[src/rtl/peripheral_timer_bus_pkg.sv]
// rtl/peripheral_timer_bus_pkg.sv - shared constants for the peripheral timer bus block
package peripheral_timer_bus_pkg;

    // Byte offsets of the registers from the window base.
    localparam logic [31:0] OFS_TH      = 32'h00;
    localparam logic [31:0] OFS_TL      = 32'h04;
    localparam logic [31:0] OFS_TCON    = 32'h08;
    localparam logic [31:0] OFS_LED     = 32'h0C;
    localparam logic [31:0] OFS_SWITCH  = 32'h10;
    localparam logic [31:0] OFS_DIGI    = 32'h14;
    localparam logic [31:0] OFS_SYSTICK = 32'h18;

    // TCON bit positions.
    localparam int TCON_EN = 0;
    localparam int TCON_IE = 1;
    localparam int TCON_ST = 2;

    // Register widths.
    localparam int TIMER_W = 32;
    localparam int TCON_W  = 3;
    localparam int LED_W   = 8;
    localparam int SW_W    = 8;
    localparam int DIGI_W  = 12;
    localparam int TICK_W  = 32;

endpackage

[src/rtl/peripheral_timer_bus_timer.sv]
// rtl/peripheral_timer_bus_timer.sv - reloadable 32-bit timer with interrupt status
//
// Ports:
//   clk, reset           clock, synchronous active-high reset
//   wr_th, wr_tl, wr_tcon decoded write strobes
//   wdata                write data
//   th, tl, tcon         current register state
//   irqout               interrupt request (irq_en & irq_status)
module periph_timer
    import peripheral_timer_bus_pkg::*;
(
    input  logic               clk,
    input  logic               reset,
    input  logic               wr_th,
    input  logic               wr_tl,
    input  logic               wr_tcon,
    input  logic [31:0]        wdata,
    output logic [TIMER_W-1:0] th,
    output logic [TIMER_W-1:0] tl,
    output logic [TCON_W-1:0]  tcon,
    output logic               irqout
);

    logic overflow;
    logic set_status;

    assign overflow   = tcon[TCON_EN] && (tl == {TIMER_W{1'b1}});
    assign set_status = overflow && tcon[TCON_IE];

    always_ff @(posedge clk) begin
        if (reset) begin
            th   <= '0;
            tl   <= '0;
            tcon <= '0;
        end else begin
            if (wr_th) begin
                th <= wdata;
            end

            // A CPU write to TL beats both increment and reload.
            if (wr_tl) begin
                tl <= wdata;
            end else if (tcon[TCON_EN]) begin
                tl <= overflow ? th : tl + 1'b1;
            end

            if (wr_tcon) begin
                tcon[TCON_EN] <= wdata[TCON_EN];
                tcon[TCON_IE] <= wdata[TCON_IE];
                // An overflow in the same cycle keeps the status set so no
                // interrupt is lost to a racing software clear.
                tcon[TCON_ST] <= wdata[TCON_ST] | set_status;
            end else if (set_status) begin
                tcon[TCON_ST] <= 1'b1;
            end
        end
    end

    assign irqout = tcon[TCON_IE] & tcon[TCON_ST];

endmodule

[src/rtl/peripheral_timer_bus.sv]
// rtl/peripheral_timer_bus.sv - memory-mapped timer, LED, digit-tube, switch and systick block
//
// Ports:
//   clk, reset   clock, synchronous active-high reset
//   rd, wr       peripheral read / write enables
//   addr, wdata  byte address and write data
//   rdata        combinational read data (0 when rd=0 or unmapped)
//   switch_in    asynchronous board switches
//   led, digi    output registers
//   irqout       timer interrupt request
module peripheral_timer_bus
    import peripheral_timer_bus_pkg::*;
#(
    parameter logic [31:0] BASE_ADDR   = 32'h40000000,
    parameter int          SYNC_STAGES = 2
) (
    input  logic              clk,
    input  logic              reset,
    input  logic              rd,
    input  logic              wr,
    input  logic [31:0]       addr,
    input  logic [31:0]       wdata,
    output logic [31:0]       rdata,
    input  logic [SW_W-1:0]   switch_in,
    output logic [LED_W-1:0]  led,
    output logic [DIGI_W-1:0] digi,
    output logic              irqout
);

    // Word address: the two byte-select bits drop out of the compare.
    logic [31:0] word_addr;
    assign word_addr = addr >> 2;

    function automatic logic hit(input logic [31:0] word, input logic [31:0] ofs);
        return word == ((BASE_ADDR >> 2) + (ofs >> 2));
    endfunction

    logic hit_th, hit_tl, hit_tcon, hit_led, hit_switch, hit_digi, hit_systick;
    assign hit_th      = hit(word_addr, OFS_TH);
    assign hit_tl      = hit(word_addr, OFS_TL);
    assign hit_tcon    = hit(word_addr, OFS_TCON);
    assign hit_led     = hit(word_addr, OFS_LED);
    assign hit_switch  = hit(word_addr, OFS_SWITCH);
    assign hit_digi    = hit(word_addr, OFS_DIGI);
    assign hit_systick = hit(word_addr, OFS_SYSTICK);

    logic [TIMER_W-1:0] th;
    logic [TIMER_W-1:0] tl;
    logic [TCON_W-1:0]  tcon;

    periph_timer u_timer (
        .clk     (clk),
        .reset   (reset),
        .wr_th   (wr && hit_th),
        .wr_tl   (wr && hit_tl),
        .wr_tcon (wr && hit_tcon),
        .wdata   (wdata),
        .th      (th),
        .tl      (tl),
        .tcon    (tcon),
        .irqout  (irqout)
    );

    logic [TICK_W-1:0] systick;
    logic [SW_W-1:0]   sync_q [SYNC_STAGES];

    always_ff @(posedge clk) begin
        if (reset) begin
            led     <= '0;
            digi    <= '0;
            systick <= '0;
            for (int i = 0; i < SYNC_STAGES; i++) begin
                sync_q[i] <= '0;
            end
        end else begin
            if (wr && hit_led) begin
                led <= wdata[LED_W-1:0];
            end
            if (wr && hit_digi) begin
                digi <= wdata[DIGI_W-1:0];
            end
            systick   <= systick + 1'b1;
            sync_q[0] <= switch_in;
            for (int i = 1; i < SYNC_STAGES; i++) begin
                sync_q[i] <= sync_q[i-1];
            end
        end
    end

    always_comb begin
        rdata = '0;
        if (rd) begin
            if (hit_th)           rdata = th;
            else if (hit_tl)      rdata = tl;
            else if (hit_tcon)    rdata = {{(32-TCON_W){1'b0}}, tcon};
            else if (hit_led)     rdata = {{(32-LED_W){1'b0}}, led};
            else if (hit_switch)  rdata = {{(32-SW_W){1'b0}}, sync_q[SYNC_STAGES-1]};
            else if (hit_digi)    rdata = {{(32-DIGI_W){1'b0}}, digi};
            else if (hit_systick) rdata = systick;
        end
    end

endmodule

[config.mk]
export PLATFORM = ihp-sg13g2
export DESIGN_NAME = peripheral_timer_bus
export DESIGN_NICKNAME = d
export VERILOG_FILES = /design/src/rtl/peripheral_timer_bus_pkg.sv /design/src/rtl/peripheral_timer_bus_timer.sv /design/src/rtl/peripheral_timer_bus.sv
export SDC_FILE = /design/constraint.sdc
export NUM_CORES = 1
export LEC_CHECK = 0
export ABC_AREA = 1
export ABC_CLOCK_PERIOD_IN_PS = 2200
export BUFFER_PORTS_ARGS = -buffer_cell sg13g2_buf_1
export CAP_MARGIN = 30
export CORE_ASPECT_RATIO = 1.75
export CORE_MARGIN = 25
export CORE_UTILIZATION = 41
export CTS_CLUSTER_DIAMETER = 200
export CTS_CLUSTER_SIZE = 5
export DETAILED_ROUTE_END_ITERATION = 7
export MAX_ROUTING_LAYER = Metal4
export REMOVE_ABC_BUFFERS = 1
export SKIP_CTS_REPAIR_TIMING = 1
export SLEW_MARGIN = 15
export SYNTH_ARGS = -nofsm -noshare
export SYNTH_HDL_FRONTEND = slang
export SYNTH_SLANG_ARGS = --single-unit
[constraint.sdc]
create_clock -name clk -period 2.2 [get_ports clk]
set_clock_uncertainty 0.1 [all_clocks]
set_input_delay 0.33 -clock clk [delete_from_list [all_inputs] [get_ports clk]]
set_output_delay 0.33 -clock clk [all_outputs]
set_load 0.01 [all_outputs]
[ihp-sg13g2_excerpts/config.mk]
# Some lines of ihp-sg13g2/config.mk
# The design's config.mk overrides what is set with ?=.
export DONT_USE_CELLS += \
sg13g2_lgcp_1 \
sg13g2_sighold \
sg13g2_slgcp_1 \
sg13g2_dfrbp_2
export IO_PLACER_V ?= Metal2
export IO_PLACER_H ?= Metal3
export MIN_ROUTING_LAYER    ?= Metal2
export MAX_ROUTING_LAYER    ?= Metal5
[ihp-sg13g2_excerpts/tech.lef]
# Some lines of ihp-sg13g2/lef/sg13g2_tech.lef
LAYER Metal2
  TYPE ROUTING ;
  DIRECTION VERTICAL ;
  PITCH 0.48 ;
  WIDTH 0.20 ;
END Metal2
LAYER Metal3
  TYPE ROUTING ;
  DIRECTION HORIZONTAL ;
  PITCH 0.42 ;
  WIDTH 0.20 ;
END Metal3
LAYER Metal4
  TYPE ROUTING ;
  DIRECTION VERTICAL ;
  PITCH 0.48 ;
  WIDTH 0.20 ;
END Metal4
LAYER Metal5
  TYPE ROUTING ;
  DIRECTION HORIZONTAL ;
  PITCH 0.42 ;
  WIDTH 0.20 ;
END Metal5
# Some lines of ihp-sg13g2/lef/sg13g2_stdcell.lef
SITE CoreSite
  CLASS CORE ;
  SIZE 0.48 BY 3.78 ;
END CoreSite
[ihp-sg13g2_excerpts/setRC.tcl]
# Some lines of ihp-sg13g2/setRC.tcl
# kohm/um and pF/um, for estimates until the routed wires are extracted.
set_layer_rc -layer Metal2 -resistance 2.53519E-03 -capacitance 1.69121E-04
set_layer_rc -layer Metal3 -resistance 1.54329E-03 -capacitance 1.82832E-04
set_layer_rc -layer Metal4 -resistance 6.31424E-04 -capacitance 1.66454E-04
set_layer_rc -layer Metal5 -resistance 6.84051E-04 -capacitance 8.57431E-05
set_wire_rc -signal -resistance 2.07259E-03 -capacitance 1.73072E-04
set_wire_rc -clock -resistance 2.48603E-03 -capacitance 1.44812E-04
[ihp-sg13g2_excerpts/cells.lib]
/* Excerpt of the cell library that the flow read, with its values unchanged. It holds, for a
   selection of cell families, the type with the most total area after synthesis of the first run.
   Some cells of the worst setup path after synthesis of the first run are included. Delay tables
   are given for some arcs of that path. Other cells, attributes and tables are omitted. */
/* ihp-sg13g2/lib/sg13g2_stdcell_typ_1p20V_25C.lib */
library (sg13g2_stdcell_typ_1p20V_25C) {
  delay_model : table_lookup;
  capacitive_load_unit (1,pf);
  leakage_power_unit : "1pW";
  time_unit : "1ns";
  voltage_unit : "1V";
  input_threshold_pct_fall : 50;
  input_threshold_pct_rise : 50;
  nom_temperature : 25;
  nom_voltage : 1.2;
  output_threshold_pct_fall : 50;
  output_threshold_pct_rise : 50;
  slew_lower_threshold_pct_fall : 20;
  slew_lower_threshold_pct_rise : 20;
  slew_upper_threshold_pct_fall : 80;
  slew_upper_threshold_pct_rise : 80;
  operating_conditions (sg13g2_stdcell_typ_1p20V_25C) {
    process : 1;
    temperature : 25;
    voltage : 1.2;
  }
  lu_table_template (TIMING_DELAY_7x7ds1) {
    variable_1 : input_net_transition;
    variable_2 : total_output_net_capacitance;
  }
  cell (sg13g2_a21oi_1) {
    area : 9.072;
    cell_leakage_power : 114.477;
    pin (Y) {
      direction : "output";
      function : "!((A1*A2)+B1)";
    }
    pin (A1) {
      direction : "input";
      capacitance : 0.00301392;
    }
    pin (A2) {
      direction : "input";
      capacitance : 0.00304949;
    }
    pin (B1) {
      direction : "input";
      capacitance : 0.00287829;
    }
  }
  cell (sg13g2_a21oi_2) {
    area : 14.5152;
    pin (Y) {
      direction : "output";
      function : "!((A1*A2)+B1)";
      timing () {
        related_pin : "A1";
        timing_sense : negative_unate;
        timing_type : combinational;
        cell_rise (TIMING_DELAY_7x7ds1) {
          index_1 ("0.0186, 0.0966, 0.174, 0.3294, 0.6408, 1.263, 2.5074");
          index_2 ("0.001, 0.0468, 0.078, 0.1296, 0.216, 0.36, 0.6");
          values ( \
            "0.0426892, 0.17852, 0.269002, 0.418546, 0.668609, 1.08553, 1.78121", \
            "0.0672979, 0.210893, 0.301835, 0.45173, 0.702437, 1.11971, 1.81559", \
            "0.0802396, 0.238021, 0.330107, 0.480263, 0.7311, 1.14825, 1.84389", \
            "0.0951889, 0.285704, 0.384, 0.537452, 0.789222, 1.20678, 1.90207", \
            "0.110399, 0.361723, 0.476112, 0.64425, 0.905577, 1.32634, 2.02224", \
            "0.124845, 0.46811, 0.612654, 0.813549, 1.10723, 1.55231, 2.25791", \
            "0.1438, 0.608124, 0.804323, 1.06648, 1.4228, 1.93615, 2.69882" \
          );
        }
      }
    }
    pin (A1) {
      direction : "input";
      capacitance : 0.00581304;
    }
    pin (A2) {
      direction : "input";
      capacitance : 0.00608028;
    }
    pin (B1) {
      direction : "input";
      capacitance : 0.00564011;
    }
  }
  cell (sg13g2_buf_4) {
    area : 14.5152;
    pin (X) {
      direction : "output";
      function : "A";
      timing () {
        related_pin : "A";
        timing_sense : positive_unate;
        timing_type : combinational;
        cell_fall (TIMING_DELAY_7x7ds1) {
          index_1 ("0.0186, 0.0966, 0.174, 0.3294, 0.6408, 1.263, 2.5074");
          index_2 ("0.001, 0.0936, 0.156, 0.2592, 0.432, 0.72, 1.2");
          values ( \
            "0.0624446, 0.126646, 0.162059, 0.219971, 0.3164, 0.47678, 0.744084", \
            "0.0998451, 0.165055, 0.200625, 0.258456, 0.354944, 0.515315, 0.782426", \
            "0.124525, 0.191821, 0.227359, 0.285247, 0.381483, 0.541902, 0.809068", \
            "0.159644, 0.231784, 0.267445, 0.325087, 0.421314, 0.581694, 0.848629", \
            "0.206049, 0.287523, 0.324136, 0.381138, 0.476863, 0.636349, 0.903047", \
            "0.260422, 0.356317, 0.393672, 0.451581, 0.546171, 0.704788, 0.970741", \
            "0.316414, 0.433542, 0.476436, 0.536923, 0.632485, 0.792146, 1.05667" \
          );
        }
      }
    }
    pin (A) {
      direction : "input";
      capacitance : 0.00370215;
    }
  }
  cell (sg13g2_dfrbpq_1) {
    area : 48.9888;
    cell_leakage_power : 510.516;
    pin (Q) {
      direction : "output";
      function : "IQ";
    }
    pin (CLK) {
      direction : "input";
      capacitance : 0.00276968;
    }
    pin (D) {
      direction : "input";
      capacitance : 0.00141962;
    }
    pin (RESET_B) {
      direction : "input";
      capacitance : 0.00508666;
    }
    ff (IQ,IQN) {
      clear : "RESET_B'";
      clocked_on : "CLK";
      next_state : "D";
    }
  }
  cell (sg13g2_nand2_1) {
    area : 7.2576;
    cell_leakage_power : 81.2456;
    pin (Y) {
      direction : "output";
      function : "!(A*B)";
    }
    pin (A) {
      direction : "input";
      capacitance : 0.00288593;
    }
    pin (B) {
      direction : "input";
      capacitance : 0.00297812;
    }
  }
  cell (sg13g2_o21ai_1) {
    area : 9.072;
    cell_leakage_power : 126.64;
    pin (Y) {
      direction : "output";
      function : "!((A1+A2)*B1)";
    }
    pin (A1) {
      direction : "input";
      capacitance : 0.00337155;
    }
    pin (A2) {
      direction : "input";
      capacitance : 0.0033406;
    }
    pin (B1) {
      direction : "input";
      capacitance : 0.00320963;
    }
  }
}
=== After elaboration in Yosys (flattened, before gate mapping) ===
Memories as Yosys holds them, arrays and structs flattened.
Index checks and enable logic that the tools add are counted.

* Memory bits (writable): 16
* Bits in registers: 119
* Memories kept: 1
* Bits of input ports: 76
* Output and inout bits: 53

{| class="wikitable"
|+ Memories
! name !! words !! bits a word !! read ports !! clocked after Yosys merged registers in !! write ports !! line !! text
|-
| sync_q || 2 || 8 || 2 || 0 || 2 || peripheral_timer_bus.sv:65 || <nowiki>logic [SW_W-1:0] sync_q [SYNC_STAGES];</nowiki>
|}

* Multiplexer cells: 18
* Reductions and logical operators: 9
* Add/subtract/negate cells: 2
* Equal/unequal tests: 8
* Bitwise logic cells: 4

{| class="wikitable"
|+ Operators by type and width
! cell !! number
|-
| $mux W32 || 11
|-
| $eq A30 B29 Y1 const B || 7
|-
| $add A32 B1 Y32 const B || 2
|-
| $eq A32 B32 Y1 const B || 1
|-
| $mux W8 || 2
|-
| $logic_and A1 B1 Y1 || 7
|-
| $mux W1 || 5
|-
| $reduce_bool A2 Y1 || 2
|-
| $or A1 B1 Y1 || 3
|-
| $and A1 B1 Y1 || 1
|}

=== Longest topological paths before layout ===
Gate-level depths: netlist of the first run.

* Word-level depth: 9
* Gate-level depth with buffers: 20

=== Hierarchy ===
From an unflattened synthesis of the first run, not the netlist that was laid out.

* Cell total of the unflattened synthesis: 964
* Area, all modules: 13,615.1 um2

{| class="wikitable"
|+ By module, submodules not included
! module !! seq. area each (um2) !! area an instance (um2) !! cells each !! times used
|-
| periph_timer || 3,282.2 || 6,932.7 || 502 || 1
|-
| peripheral_timer_bus || 3,331.2 || 6,682.4 || 462 || 1
|}

=== Least setup slack after synthesis of the first run ===
OpenSTA, ideal clock, no wires.

* Kind: flip-flop to flip-flop
* Start: register u_timer.tl[0]
* End: register u_timer.tl[31]
* Data required time: 1,979 ps
* Slack: 122 ps
* Stages on the path, launching flop included: 19
* Setup time: 121 ps
* Data arrival time: 1,857 ps
* Cell sequence: dfrbpq_1 buf_8 nand2_2 nor3_2 nand4_1 buf_4 nor3_2 nand2_2 nor2_2 nand3_1 nor3_2 nand4_1 buf_4 nor3_2 buf_8 nand2_2 nand2_1 nand3_1 a21oi_2

* Cells in the longest elaborated chain, start to end: 5

{| class="wikitable"
|+ RTL lines
! item !! line !! text
|-
| start, declared || peripheral_timer_bus_timer.sv:19 || <nowiki>output logic [TIMER_W-1:0] tl,</nowiki>
|-
| start signal, assigned || peripheral_timer_bus_timer.sv:42 || <nowiki>tl <= wdata;</nowiki>
|-
| start signal, assigned || peripheral_timer_bus_timer.sv:44 || <nowiki>tl <= overflow ? th : tl + 1'b1;</nowiki>
|-
| branches (longest 2 deep; another with $add A32 B1 Y32) || - ||
|-
| $mux W32 * || peripheral_timer_bus_timer.sv:44 ||
|-
| $mux W32 * || peripheral_timer_bus_timer.sv:43 || <nowiki>end else if (tcon[TCON_EN]) begin</nowiki>
|-
| $mux W32 * || peripheral_timer_bus_timer.sv:41 || <nowiki>if (wr_tl) begin</nowiki>
|}

Every way passes the cells marked *. The select of a mux whose other input is x is not followed.
A chain may end at the register's enable or synchronous reset.

=== Final worst setup path of the first run ===
* Start: register systick[1]
* End: register systick[24]

* Cells in the longest elaborated chain, start to end: 1

{| class="wikitable"
|+ RTL lines
! item !! line !! text
|-
| start, declared || peripheral_timer_bus.sv:64 || <nowiki>logic [TICK_W-1:0] systick;</nowiki>
|-
| start signal, assigned || peripheral_timer_bus.sv:82 || <nowiki>systick <= systick + 1'b1;</nowiki>
|-
| $add A32 B1 Y32 || peripheral_timer_bus.sv:82 ||
|}

No other way between the ends.

=== Use of the excerpt's cells after synthesis of the first run ===
{| class="wikitable"
|+ Cells by type
! cell type !! number !! area of all instances (um2)
|-
| dfrbpq_1 || 135 || 6,613.5
|-
| a21oi_1 || 148 || 1,342.7
|-
| nand2_1 || 116 || 841.9
|-
| o21ai_1 || 77 || 698.5
|-
| a21oi_2 || 8 || 116.1
|-
| buf_4 || 5 || 72.6
|-
| other types (26) || 482 || 4,434.2
|-
| all cells || 971 || 14,119.5
|}

=== Slew, load and delay along the worst setup path after synthesis of the first run ===
OpenSTA, ideal clock, no wires.

* Kind: flip-flop to flip-flop
* Launch clock arrival: 0.0000 ns

{| class="wikitable"
|+ Arc by arc
! cell type !! arc !! transitions !! input slew (ns) !! load (pF) !! cell delay (ns) !! arrival at the output (ns)
|-
| dfrbpq_1 || CLK -> Q || rise -> rise || 0.0000 || 0.0087 || 0.1698 || 0.1698
|-
| buf_8 || A -> X || rise -> rise || 0.0467 || 0.0203 || 0.0771 || 0.2469
|-
| nand2_2 || A -> Y || rise -> fall || 0.0250 || 0.0113 || 0.0525 || 0.2994
|-
| nor3_2 || C -> Y || fall -> rise || 0.0509 || 0.0136 || 0.1138 || 0.4131
|-
| nand4_1 || A -> Y || rise -> fall || 0.1241 || 0.0036 || 0.1116 || 0.5247
|-
| buf_4 || A -> X || fall -> fall || 0.0925 || 0.0167 || 0.1089 || 0.6336
|-
| nor3_2 || C -> Y || fall -> rise || 0.0302 || 0.0168 || 0.1216 || 0.7552
|-
| nand2_2 || A -> Y || rise -> fall || 0.1409 || 0.0136 || 0.0925 || 0.8477
|-
| nor2_2 || B -> Y || fall -> rise || 0.0716 || 0.0110 || 0.0794 || 0.9271
|-
| nand3_1 || A -> Y || rise -> fall || 0.0709 || 0.0161 || 0.1582 || 1.0853
|-
| nor3_2 || C -> Y || fall -> rise || 0.1578 || 0.0094 || 0.1221 || 1.2074
|-
| nand4_1 || A -> Y || rise -> fall || 0.1137 || 0.0036 || 0.1089 || 1.3163
|-
| buf_4 || A -> X || fall -> fall || 0.0908 || 0.0170 || 0.1083 || 1.4246
|-
| nor3_2 || C -> Y || fall -> rise || 0.0303 || 0.0087 || 0.0848 || 1.5094
|-
| buf_8 || A -> X || rise -> rise || 0.0917 || 0.0318 || 0.1036 || 1.6129
|-
| nand2_2 || A -> Y || rise -> fall || 0.0324 || 0.0113 || 0.0549 || 1.6678
|-
| nand2_1 || A -> Y || fall -> rise || 0.0477 || 0.0031 || 0.0373 || 1.7051
|-
| nand3_1 || C -> Y || rise -> fall || 0.0288 || 0.0059 || 0.0901 || 1.7952
|-
| a21oi_2 || A1 -> Y || fall -> rise || 0.0742 || 0.0014 || 0.0615 || 1.8567
|}

* Data arrival time: 1.8567 ns
* Data required time: 1.9786 ns
* Slack: 0.1219 ns

==> summary.md, run 1 <==
| Metric | Value |
|---|---|
| Area Overhead vs Synth | `34.0%` |
| Final Hold Vio Count | `0` |
| Syn Area/Cell | `14.5 um^2` |
| Arrival time worst endpoint | `2.38 ns` |
| Io pins | `129` |
| Largest family of logic cells by synthesized area | `simple AND/OR/NAND/NOR gates` |
| Hold Path Class | `primary input to flip-flop` |
| Maxcap violations | `0` |
| Clk slew on worst S/H paths | `0.03 ns` |
| Hold path cells | `3` |
| Max-slew violation count | `0` |
| Prevailing post-synth register cell | `dfrbpq_1` |
| Placed Cells incl. Taps | `1308` |
| Worst EP required | `2.34 ns` |
| Initial Util | `0.418` |
| Diode count | `0` |
| Clk buf depth | `3` |
| H-tree lvl count | `5` |
| Row cnt | `64` |
| Status | `finished with violations` |
| Initial antenna violation count | `0` |
| Top cell by count, worst path | `nand2_2` |
| Relative slew slack | `0.880` |
| Register area share after synthesis | `0.468` |
| Metal3 routed wirelength | `13600 um` |
| Power Total | `6600 uW` |
| DR WL Metal4 | `1860 um` |
| # DRC | `0` |
| Max Freq | `447 MHz` |
| Power per Cell Area | `349 mW/mm^2` |
| Mux contribution to synthesized area | `0` |
| Worst-margin pin slew | `0.300 ns` |
| DRT Pass-1 Iters | `5` |
| XOR/XNOR Fraction of Synth Area | `0.0123` |
| Place WS | `-0.0691 ns` |
| Post-Syn Instances | `971` |
| Vias in the first global route | `7611` |
| Global route overflow | `0` |
| Clock Tree Root | `buf_8` |
| Slowest stage delay, CP | `0.19 ns` |
| Failing checks | `max-fanout violations, negative setup slack` |
| Lkg Pwr | `1.02 uW` |
| WS Path Type | `flip-flop to flip-flop` |
| GRT Overall Usage | `0.116` |
| Critical Path Source | `systick[1]` |
| Worst setup path end | `systick[24]` |
| Crit share post-route | `1.02` |
| Cts bufs inserted | `49` |
| Post-route setup slack | `-0.0364 ns` |
| Most common cell after layout, fill and taps aside | `buf_1` |
| Worst Setup End Kind | `flip-flop` |
| Final WL | `36000 um` |
| DR WL/cell | `25.7 um` |
| Share of layout cells above drive strength 1 | `0.151` |
| Worst R2R Path Depth | `23` |
| Area of the core | `0.0338 mm^2` |
| Synth Register Bits | `135` |
| Post-Route Setup TNS | `-0.122 ns` |
| CP Cell Sequence | `nand2_2, nor2b_2, nand2_2, nor2b_2, nand2_2, nor2b_2, nand2_2, nor2b_2, nand2_2, nor2b_2, nand2_2, nor2b_2, nand2_2, buf_2, buf_8, nor4_2, buf_2, nand2_2, nor2b_2, nand2_2, nor2_2, o21ai_1, a21oi_1` |
| Die ar. | `0.0562 mm^2` |
| CTS sink count | `135` |
| Vias | `7998` |
| Max VDD drop | `7.64 mV` |
| Max-fanout violation count | `1` |
| R2R Path End | `systick[24]` |
| Wl on Metal2 | `20500 um` |
| Tapcell Cnt | `0` |
| Most frequent cells in the layout | `242 x buf_1, 137 x a21oi_1, 135 x tiehi` |
| Final setup vio count | `6` |
| R2R Path Start | `systick[1]` |
| Fin cells | `1399` |
| Layout net count | `1470` |
| R2R Setup Slk | `-0.04 ns` |
| DIE HEIGHT | `296 um` |
| Simple-Gate Fraction of Synth Area | `0.224` |
| First-pass GRT wire length | `53700 um` |
| Yosys cell types | `32` |
| Min Tclk post-route | `2.24 ns` |
| Complex-gate fraction of the synthesized area | `0.206` |
| Largest net degree at the start of global routing | `17` |
| Synth warnings | `1` |
| Routability cong. | `0.664` |
| RSZ-0062 raised after global routing | `true` |
| Routed vias/inst | `5.72` |
| Mapped Area | `0.0141 mm^2` |
| CP max FO | `4` |
| Post-route ant nets | `0` |
| Hpwl dp | `28300 um` |
| Worst-skew pair later-pin latency | `0.37 ns` |
| Die W | `190 um` |
| CTS tree | `built` |
| Slowest-stage cell, CP | `dfrbpq_2` |
| Port Buffers | `126` |
| CP Launch Type | `flip-flop` |
| Initial drt markers | `459` |
| Fill count | `1971` |
==> registers in the layout (all words and copies together), names as in the netlist <==
register and cells:
u_timer.tl 32, systick 32, led 8, u_timer.th 32
sync_q 16, u_timer.tcon 3, digi 12
==> cells in the mapped netlist, drive strengths merged, types with 3 or more instances <==
| library cell | instances | area [um^2] |
|---|---|---|
| inv | 95 | 521 |
| o21ai | 77 | 699 |
| nor2b | 29 | 288 |
| xnor2 | 10 | 145 |
| dfrbpq | 135 | 6610 |
| nand2b | 8 | 72.6 |
| a21o | 12 | 152 |
| nor2 | 56 | 417 |
| a22oi | 53 | 575 |
| nand2 | 130 | 994 |
| nand3 | 25 | 227 |
| nand4 | 43 | 468 |
| nor3 | 43 | 455 |
| nor4 | 7 | 87.1 |
| or2 | 3 | 32.7 |
| and2 | 11 | 99.8 |
| a21oi | 156 | 1460 |
| buf | 70 | 708 |
==> layer usage <==
metal	track usage	share of wire	vias to the layer above
Metal1	-	-	4167
Metal2	0.235	0.57	3574
Metal3	0.112	0.38	257
Metal4	0.00365	0.052	0
Metal5	-	0	-
==> cell type report <==
type                       count  area, um^2  area share
tie                          135         980      0.0518
clock buffer                  49        1500      0.0795
multi-input combinational    669        6480       0.342
sequential                   135        6620       0.350
timing repair buffer         309        2770       0.146
inverter                      95         533      0.0282
clock inverter                 7        38.1     0.00201
==> metrics by stage <==
step / utilization / hold slack [ns] / area (um^2)
detailed placement: 0.493 / 0.148 / 16700
floorplan: - / 0.143 / 14400
finish: 0.560 / 0.0326 / 18900
global placement: 0.493 / 0.149 / 16700
global route: 0.560 / 0.0118 / 18900
CTS: 0.538 / -0.0243 / 18200
==> kinds of logic (layout without fill, tap and decap cells) <==
kind of cell | after synthesis | count (layout)
other | 1 | 135
DFF | 135 | 135
and+or+nand+nor | 357 | 357
xor gates and xnor gates | 12 | 12
buffers and inverters | 166 | 460
AOI/OAI and AO/OA | 300 | 300
==> how the worst min path moves through the flow <==
| stage | start | endpoint | slack [ns] |
|---|---|---|---|
| global route | wdata[25] | u_timer.th[25] | 0.01 |
| global placement | sync_q[0][0] | sync_q[0][8] | 0.15 |
| floorplan | sync_q[0][2] | sync_q[0][10] | 0.14 |
| CTS | switch_in[2] | sync_q[0][2] | -0.02 |
| finish | wdata[25] | u_timer.th[25] | 0.03 |
| detailed placement | sync_q[0][2] | sync_q[0][10] | 0.15 |
==> power by group <==
group | switching (uW) | internal (uW)
Clock | 934 | 2160
Sequential | 3.62 | 3340
Combinational | 104 | 49.9
==> worst max-delay path: cells and delay by family, from the launching register on <==
family	cells	cell delay (ns)
and+or+nand+nor	18	1.36
buffers and inverters	3	0.29
DFF	1	0.19
AOI/OAI and AO/OA	2	0.17
Note: power is estimated with default switching activity, not from simulation.
==> run 2, diff against run 1 <==
Settings changed: SETUP_SLACK_MARGIN set to 0.5.
==> run 2 against run 1 <==
Compared with the run above: the run still ends with max-fanout violations, negative setup slack unresolved; global-route usage unchanged; sequential share of layout area down 1.7 points; via count up 1.6%; power up 0.21%; critical path type unchanged; clock power about the same; routed wire length up 2.2%; sequential cell count unchanged; worst hold slack better by 0.0079 ns.
==> summary.md, run 2 (same netlist as run 1, synthesis figures left out) <==
| Metric | Value |
|---|---|
| Die W | `190 um` |
| Die ar. | `0.0562 mm^2` |
| Clock Tree Root | `buf_8` |
| Final Util | `0.588` |
| Min Tclk post-route | `2.23 ns` |
| R2R Setup Slk | `-0.03 ns` |
| RSZ-0062 raised after global routing | `true` |
| Hold path cells | `3` |
| Final Hold Vio Count | `0` |
| Worst Setup End Kind | `flip-flop` |
| Worst hold slack | `0.0405 ns` |
| Slowest stage delay, CP | `0.19 ns` |
| Place WS | `-0.0691 ns` |
| CTS sink count | `135` |
| Share of layout cells above drive strength 1 | `0.206` |
| Initial drt markers | `483` |
| Max-slew violation count | `0` |
| Final WL | `36700 um` |
| Maxcap violations | `0` |
| Failing checks | `max-fanout violations, negative setup slack` |
| Dpl cell area | `0.0167 mm^2` |
| GRT Overall Usage | `0.116` |
| Worst R2R Path Depth | `23` |
| Crit path depth | `23` |
| CP max FO | `4` |
| Row cnt | `64` |
| Post-route setup slack | `-0.0303 ns` |
| Power Total | `6610 uW` |
| Worst-skew pair later-pin latency | `0.37 ns` |
| Metal3 routed wirelength | `13700 um` |
| Post-route ant nets | `0` |
| Relative slew slack | `0.872` |
| Worst setup path end | `systick[24]` |
| Cts bufs inserted | `49` |
| Routability cong. | `0.664` |
| R2R Path Start | `systick[1]` |
| CTS tree | `built` |
| Worst EP required | `2.34 ns` |
| WS Path Type | `flip-flop to flip-flop` |
| Tapcell Cnt | `0` |
| Largest regs | `systick (32), u_timer.th (32), u_timer.tl (32)` |
| Clk buf depth | `3` |
| # DRC | `0` |
| Initial antenna violation count | `0` |
| DRT Pass-1 Iters | `5` |
| Critical Path Source | `systick[1]` |
| Crit path buffers/inverters | `3` |
| Slowest-stage cell, CP | `dfrbpq_2` |
| Max Freq | `448 MHz` |
| Wl on Metal2 | `20900 um` |
| Hold Path Class | `primary input to flip-flop` |
| DR WL/cell | `26.0 um` |
| Hpwl dp | `28300 um` |
| Most common cell after layout, fill and taps aside | `buf_1` |
| Initial Util | `0.418` |
| Lkg Pwr | `0.989 uW` |
| Crit share post-route | `1.01` |
| Vias in the first global route | `7611` |
| Io pins | `129` |
| Final setup vio count | `8` |
| R2R Path End | `systick[24]` |
| Status | `finished with violations` |
| Vias | `8124` |
| Final instance area | `0.0199 mm^2` |
| DR WL Metal4 | `2080 um` |
| Diode count | `0` |
| CP top delay family | `simple AND/OR/NAND/NOR gates` |
| First-pass GRT wire length | `53700 um` |
| Arrival time worst endpoint | `2.37 ns` |
| Port Buffers | `126` |
| Worst-margin pin slew | `0.320 ns` |
| CP Cell Sequence | `nand2_2, nor2b_2, nand2_2, nor2b_2, nand2_2, nor2b_2, nand2_2, nor2b_2, nand2_2, nor2b_2, nand2_2, nor2b_2, nand2_2, buf_2, buf_8, nor4_2, buf_2, nand2_2, nor2b_2, nand2_2, nor2_2, o21ai_1, a21oi_1` |
| Largest net degree at the start of global routing | `17` |
| Layout net count | `1486` |
| Routed vias/inst | `5.74` |
| Power per Cell Area | `333 mW/mm^2` |
| Area Overhead vs Synth | `40.8%` |
| Clk slew on worst S/H paths | `0.03 ns` |
| CP Launch Type | `flip-flop` |
| Global route overflow | `0` |
| H-tree lvl count | `5` |
| Max-fanout violation count | `1` |
| Top cell by count, worst path | `nand2_2` |
| Max VDD drop | `7.47 mV` |
| Area of the core | `0.0338 mm^2` |
| Most frequent cells in the layout | `216 x buf_1, 135 x tiehi, 131 x dfrbpq_1` |
| DIE HEIGHT | `296 um` |
[run 2: cell types whose count changed in the layout (fill, tap and decap cells not counted), moves of 3 or more]
cell,previous run,this run
buf_2,35,62
buf_1,242,216
a21oi_1,137,121
a21oi_2,19,35
buf_16,18,33
nor2_1,49,43
nor2_2,7,13
nor3_1,25,19
nor3_2,18,24
inv_1,93,88
inv_4,0,5
nand2_1,99,96
nand2_2,31,34
[run 2: metrics by stage]
step / instances / setup TNS, ns
after floorplan: 1034 / -37.68
after global placement: 1308 / -0.0645
after detailed placement: 1308 / -0.252
after CTS: 1364 / -0.376
after global routing: 1415 / -5.64
final: 1415 / -0.108
[run 2: worst register-to-register path: stages, from the launching register on]
cell and delay (ns):
dfrbpq_2 0.19, nand2_2 0.06, nor2b_2 0.07, nand2_2 0.06, nor2b_2 0.07, nand2_2 0.06, nor2b_2 0.10, nand2_2 0.07
nor2b_2 0.07, nand2_2 0.06, nor2b_2 0.07, nand2_2 0.06, nor2b_2 0.07, nand2_2 0.08, buf_2 0.10, buf_8 0.08
nor4_2 0.15, buf_2 0.12, nand2_2 0.05, nor2b_2 0.07, nand2_2 0.06, nor2_2 0.11, o21ai_1 0.08, a21oi_1 0.08
[run 2: worst min path at each step]
| stage | slack, ns | startpoint | end |
|---|---|---|---|
| CTS | -0.02 | switch_in[2] | sync_q[0][2] |
| global route | 0.02 | wdata[25] | u_timer.th[25] |
| detailed placement | 0.15 | sync_q[0][2] | sync_q[0][10] |
| floorplan | 0.14 | sync_q[0][2] | sync_q[0][10] |
| global placement | 0.15 | sync_q[0][0] | sync_q[0][8] |
| finish | 0.04 | wdata[29] | u_timer.th[29] |
[run 2: area by class of cell]
cell class	instances	area (um^2)
clock buffers	49	1500
repair buffers	325	3510
flip-flops and latches	135	6620
multi-input cells	669	6660
fillers	1897	13900
tie cells	135	980
clock inverters	7	38.1
inverters	95	561
[run 2: metal layers]
layer	global-route usage	part of all wire
Metal5	-	0
Metal4	0.00365	0.057
Metal3	0.112	0.37
Metal2	0.235	0.57
[run 2: where the power goes]
group	switching (uW)	internal [uW]	total, uW
Clock	933	2160	3100
Sequential	3.56	3340	3350
Combinational	108	60.1	169
==> run 3, diff against run 2 <==
Settings changed: SYNTH_HIERARCHICAL set to 1.
==> run 3 against run 2 <==
Compared with the run above: the flow still finishes with violations (max-fanout violations, negative setup slack); first-iteration DRC count decreased by 17%; power decreased by 0.29%; worst hold slack improved by 0.0026 ns; via count decreased by 2.9%; global-route usage decreased by 0.17 points; synthesized cell count decreased by 0.72%; clock power about the same; synthesized area decreased by 3.6%; count of clock-buffer cells in the layout unchanged; critical path depth decreased by 4; largest cell class is now sequential cells; largest power group unchanged.
==> summary.md, run 3 <==
| Metric | Value |
|---|---|
| WS Path Type | `flip-flop to flip-flop` |
| GRT Overall Usage | `0.115` |
| Prevailing post-synth register cell | `dfrbpq_1` |
| Critical Path Source | `systick[1]` |
| Synth Register Bits | `135` |
| Mapped Area | `0.0136 mm^2` |
| Max Freq | `439 MHz` |
| Routed vias/inst | `5.61` |
| Initial drt markers | `402` |
| Failing checks | `max-fanout violations, negative setup slack` |
| Largest family of logic cells by synthesized area | `simple AND/OR/NAND/NOR gates` |
| Final Hold Vio Count | `0` |
| Arrival time worst endpoint | `2.43 ns` |
| RSZ-0062 raised after global routing | `true` |
| Maxcap violations | `0` |
| Min Tclk post-route | `2.28 ns` |
| Register area share after synthesis | `0.486` |
| Tapcell Cnt | `0` |
| Row cnt | `63` |
| Clk slew on worst S/H paths | `0.02 ns` |
| Post-Syn Instances | `964` |
| Initial Util | `0.417` |
| Wl on Metal2 | `19600 um` |
| Die W | `188 um` |
| Dominant cells by area after synthesis | `dfrbpq_1 49%, a21oi_1 9.1%, o21ai_1 6.1%` |
| Synth top area share | `0.486` |
| Largest regs | `systick (32), u_timer/th (32), u_timer/tl (32)` |
| Worst R2R Path Depth | `19` |
| Area Overhead vs Synth | `40.4%` |
| Post-synth top area cell | `dfrbpq_1` |
| First-pass GRT wire length | `51900 um` |
| Worst hold endpoint | `u_timer/th[29]` |
| Worst EP required | `2.36 ns` |
| H-tree lvl count | `5` |
| Fin cells | `1406` |
| # DRC | `0` |
| Port Buffers | `126` |
| Count leader, synth | `a21oi_1` |
| Complex-gate fraction of the synthesized area | `0.209` |
| Layout net count | `1477` |
| Final setup vio count | `5` |
| CP top delay family | `simple AND/OR/NAND/NOR gates` |
| Place WS | `-0.0790 ns` |
| Worst-margin pin slew | `0.352 ns` |
| Vias | `7892` |
| Lkg Pwr | `0.950 uW` |
| Share of layout cells above drive strength 1 | `0.164` |
| Clk buf depth | `3` |
| R2R Path End | `systick[31]` |
| Synth warnings | `4` |
| Commonest cells in the netlist | `137 x a21oi_1, 135 x dfrbpq_1, 132 x inv_1` |
| DR WL Metal4 | `1580 um` |
| Max-fanout violation count | `1` |
| Vias in the first global route | `7505` |
| Worst-skew pair later-pin latency | `0.38 ns` |
| Crit path buffers/inverters | `6` |
| CTS tree | `built` |
| Initial antenna violation count | `0` |
| Mux contribution to synthesized area | `0` |
| Area of the core | `0.0327 mm^2` |
| Most common cell after layout, fill and taps aside | `buf_1` |
| Slowest stage delay, CP | `0.18 ns` |
| Syn Area/Cell | `14.1 um^2` |
| Cts bufs inserted | `49` |
| Power per Cell Area | `345 mW/mm^2` |
| CTS sink count | `135` |
| Metal3 routed wirelength | `13500 um` |
| Simple-Gate Fraction of Synth Area | `0.216` |
| DRT Pass-1 Iters | `4` |
| Status | `finished with violations` |
| Crit share post-route | `1.03` |
| CP max FO | `6` |
| R2R Setup Slk | `-0.08 ns` |
| Final WL | `34700 um` |
| Die ar. | `0.0547 mm^2` |
| Post-route setup slack | `-0.0754 ns` |
| XOR/XNOR Fraction of Synth Area | `0.00853` |
| Clock Tree Root | `buf_8` |
| Relative slew slack | `0.860` |
| Hold Path Class | `primary input to flip-flop` |
| Slowest-stage cell, CP | `dfrbpq_1` |
| CP Launch Type | `flip-flop` |
| Worst Setup End Kind | `flip-flop` |
| DR WL/cell | `24.7 um` |
| CP Cell Sequence | `nand2_2, nor3_2, nand4_1, buf_4, nor3_2, nand4_1, buf_2, nor3_2, nand4_1, buf_2, nor3_2, nand4_1, buf_2, nor3_2, buf_8, buf_1, nand4_1, nand2_1, nor2b_2` |
| Routability cong. | `0.672` |
| Io pins | `129` |
| Max-slew violation count | `0` |
| Post-Route Setup TNS | `-0.218 ns` |
| Largest net degree at the start of global routing | `17` |
| Post-route ant nets | `0` |
| Hpwl dp | `27300 um` |
| R2R Path Start | `systick[1]` |
| Diode count | `0` |
| DIE HEIGHT | `291 um` |
| Global route overflow | `0` |
| Worst Hold Launch | `wdata[29]` |
| Hold path cells | `3` |
| Placed Cells incl. Taps | `1307` |
| Max VDD drop | `8.64 mV` |
| Max Used Layer | `Metal4` |
| Most frequent cells in the layout | `207 x buf_1, 135 x tiehi, 131 x dfrbpq_1` |
| Fill count | `1879` |
| Yosys cell types | `29` |
[run 3: cell types whose count changed in the layout (fill, tap and decap cells not counted), sizes merged, moves of 15 or more]
cell   before  now
nand2     130  111
o21ai      77   92
buf       366  343
nand4      43   13
inv       102  140
a21oi     156  137
[run 3: worst max path at each step]
| stage | end | slack [ns] | cells past startpoint |
|---|---|---|---|
| floorplan | u_timer/tl[24] | -1.15 | 12 |
| global placement | systick[31] | -0.07 | 18 |
| detailed placement | systick[29] | -0.08 | 18 |
| CTS | systick[29] | -0.09 | 18 |
| global route | systick[29] | -0.20 | 18 |
| finish | systick[31] | -0.08 | 19 |
[run 3: cells by family after synthesis]
logic type / after synthesis
compound gates: 296
xor+xnor: 8
buf+inv: 182
flops: 135
other cells: 2
simple gates: 341
[run 3: layout make-up]
type	count	area, um^2	area share
clock buffers	49	1500	0.0787
clock inverters	7	38.1	0.00199
inverters	133	767	0.0402
multi-input cells	645	6190	0.324
flip-flops and latches	135	6620	0.346
tie cells	135	980	0.0513
repair buffers	302	3010	0.157
[run 3: metal layers]
layer,vias to the layer above,GRT usage
Metal2,3539,0.230
Metal5,-,-
Metal4,0,0.000242
Metal1,4131,-
Metal3,222,0.114
[run 3: metrics by stage]
stage / hold WS (ns) / total power (uW) / cell area, um^2 / utilization
global placement: 0.148 / 3520 / 16400 / 0.503
floorplan: 0.143 / 3440 / 14200 / -
global route: 0.0231 / 6760 / 19100 / 0.585
finish: 0.0431 / 6590 / 19100 / 0.585
detailed placement: 0.151 / 3520 / 16400 / 0.503
CTS: -0.0255 / 6600 / 18000 / 0.550
[run 3: power breakdown]
group          switching, uW  total [uW]  internal, uW
sequential              4.12        3350          3340
clock                    918        3080          2160
combinational            107         163          55.6
[run 3: worst register-to-register path, stage by stage, from the launching register on]
cell      delay (ns)
dfrbpq_1        0.18
nand2_2         0.07
nor3_2          0.09
nand4_1         0.14
buf_4           0.12
nor3_2          0.11
nand4_1         0.11
buf_2           0.11
nor3_2          0.09
nand4_1         0.11
buf_2           0.11
nor3_2          0.12
nand4_1         0.12
buf_2           0.11
nor3_2          0.10
buf_8           0.11
buf_1           0.07
nand4_1         0.08
nand2_1         0.06
nor2b_2         0.03
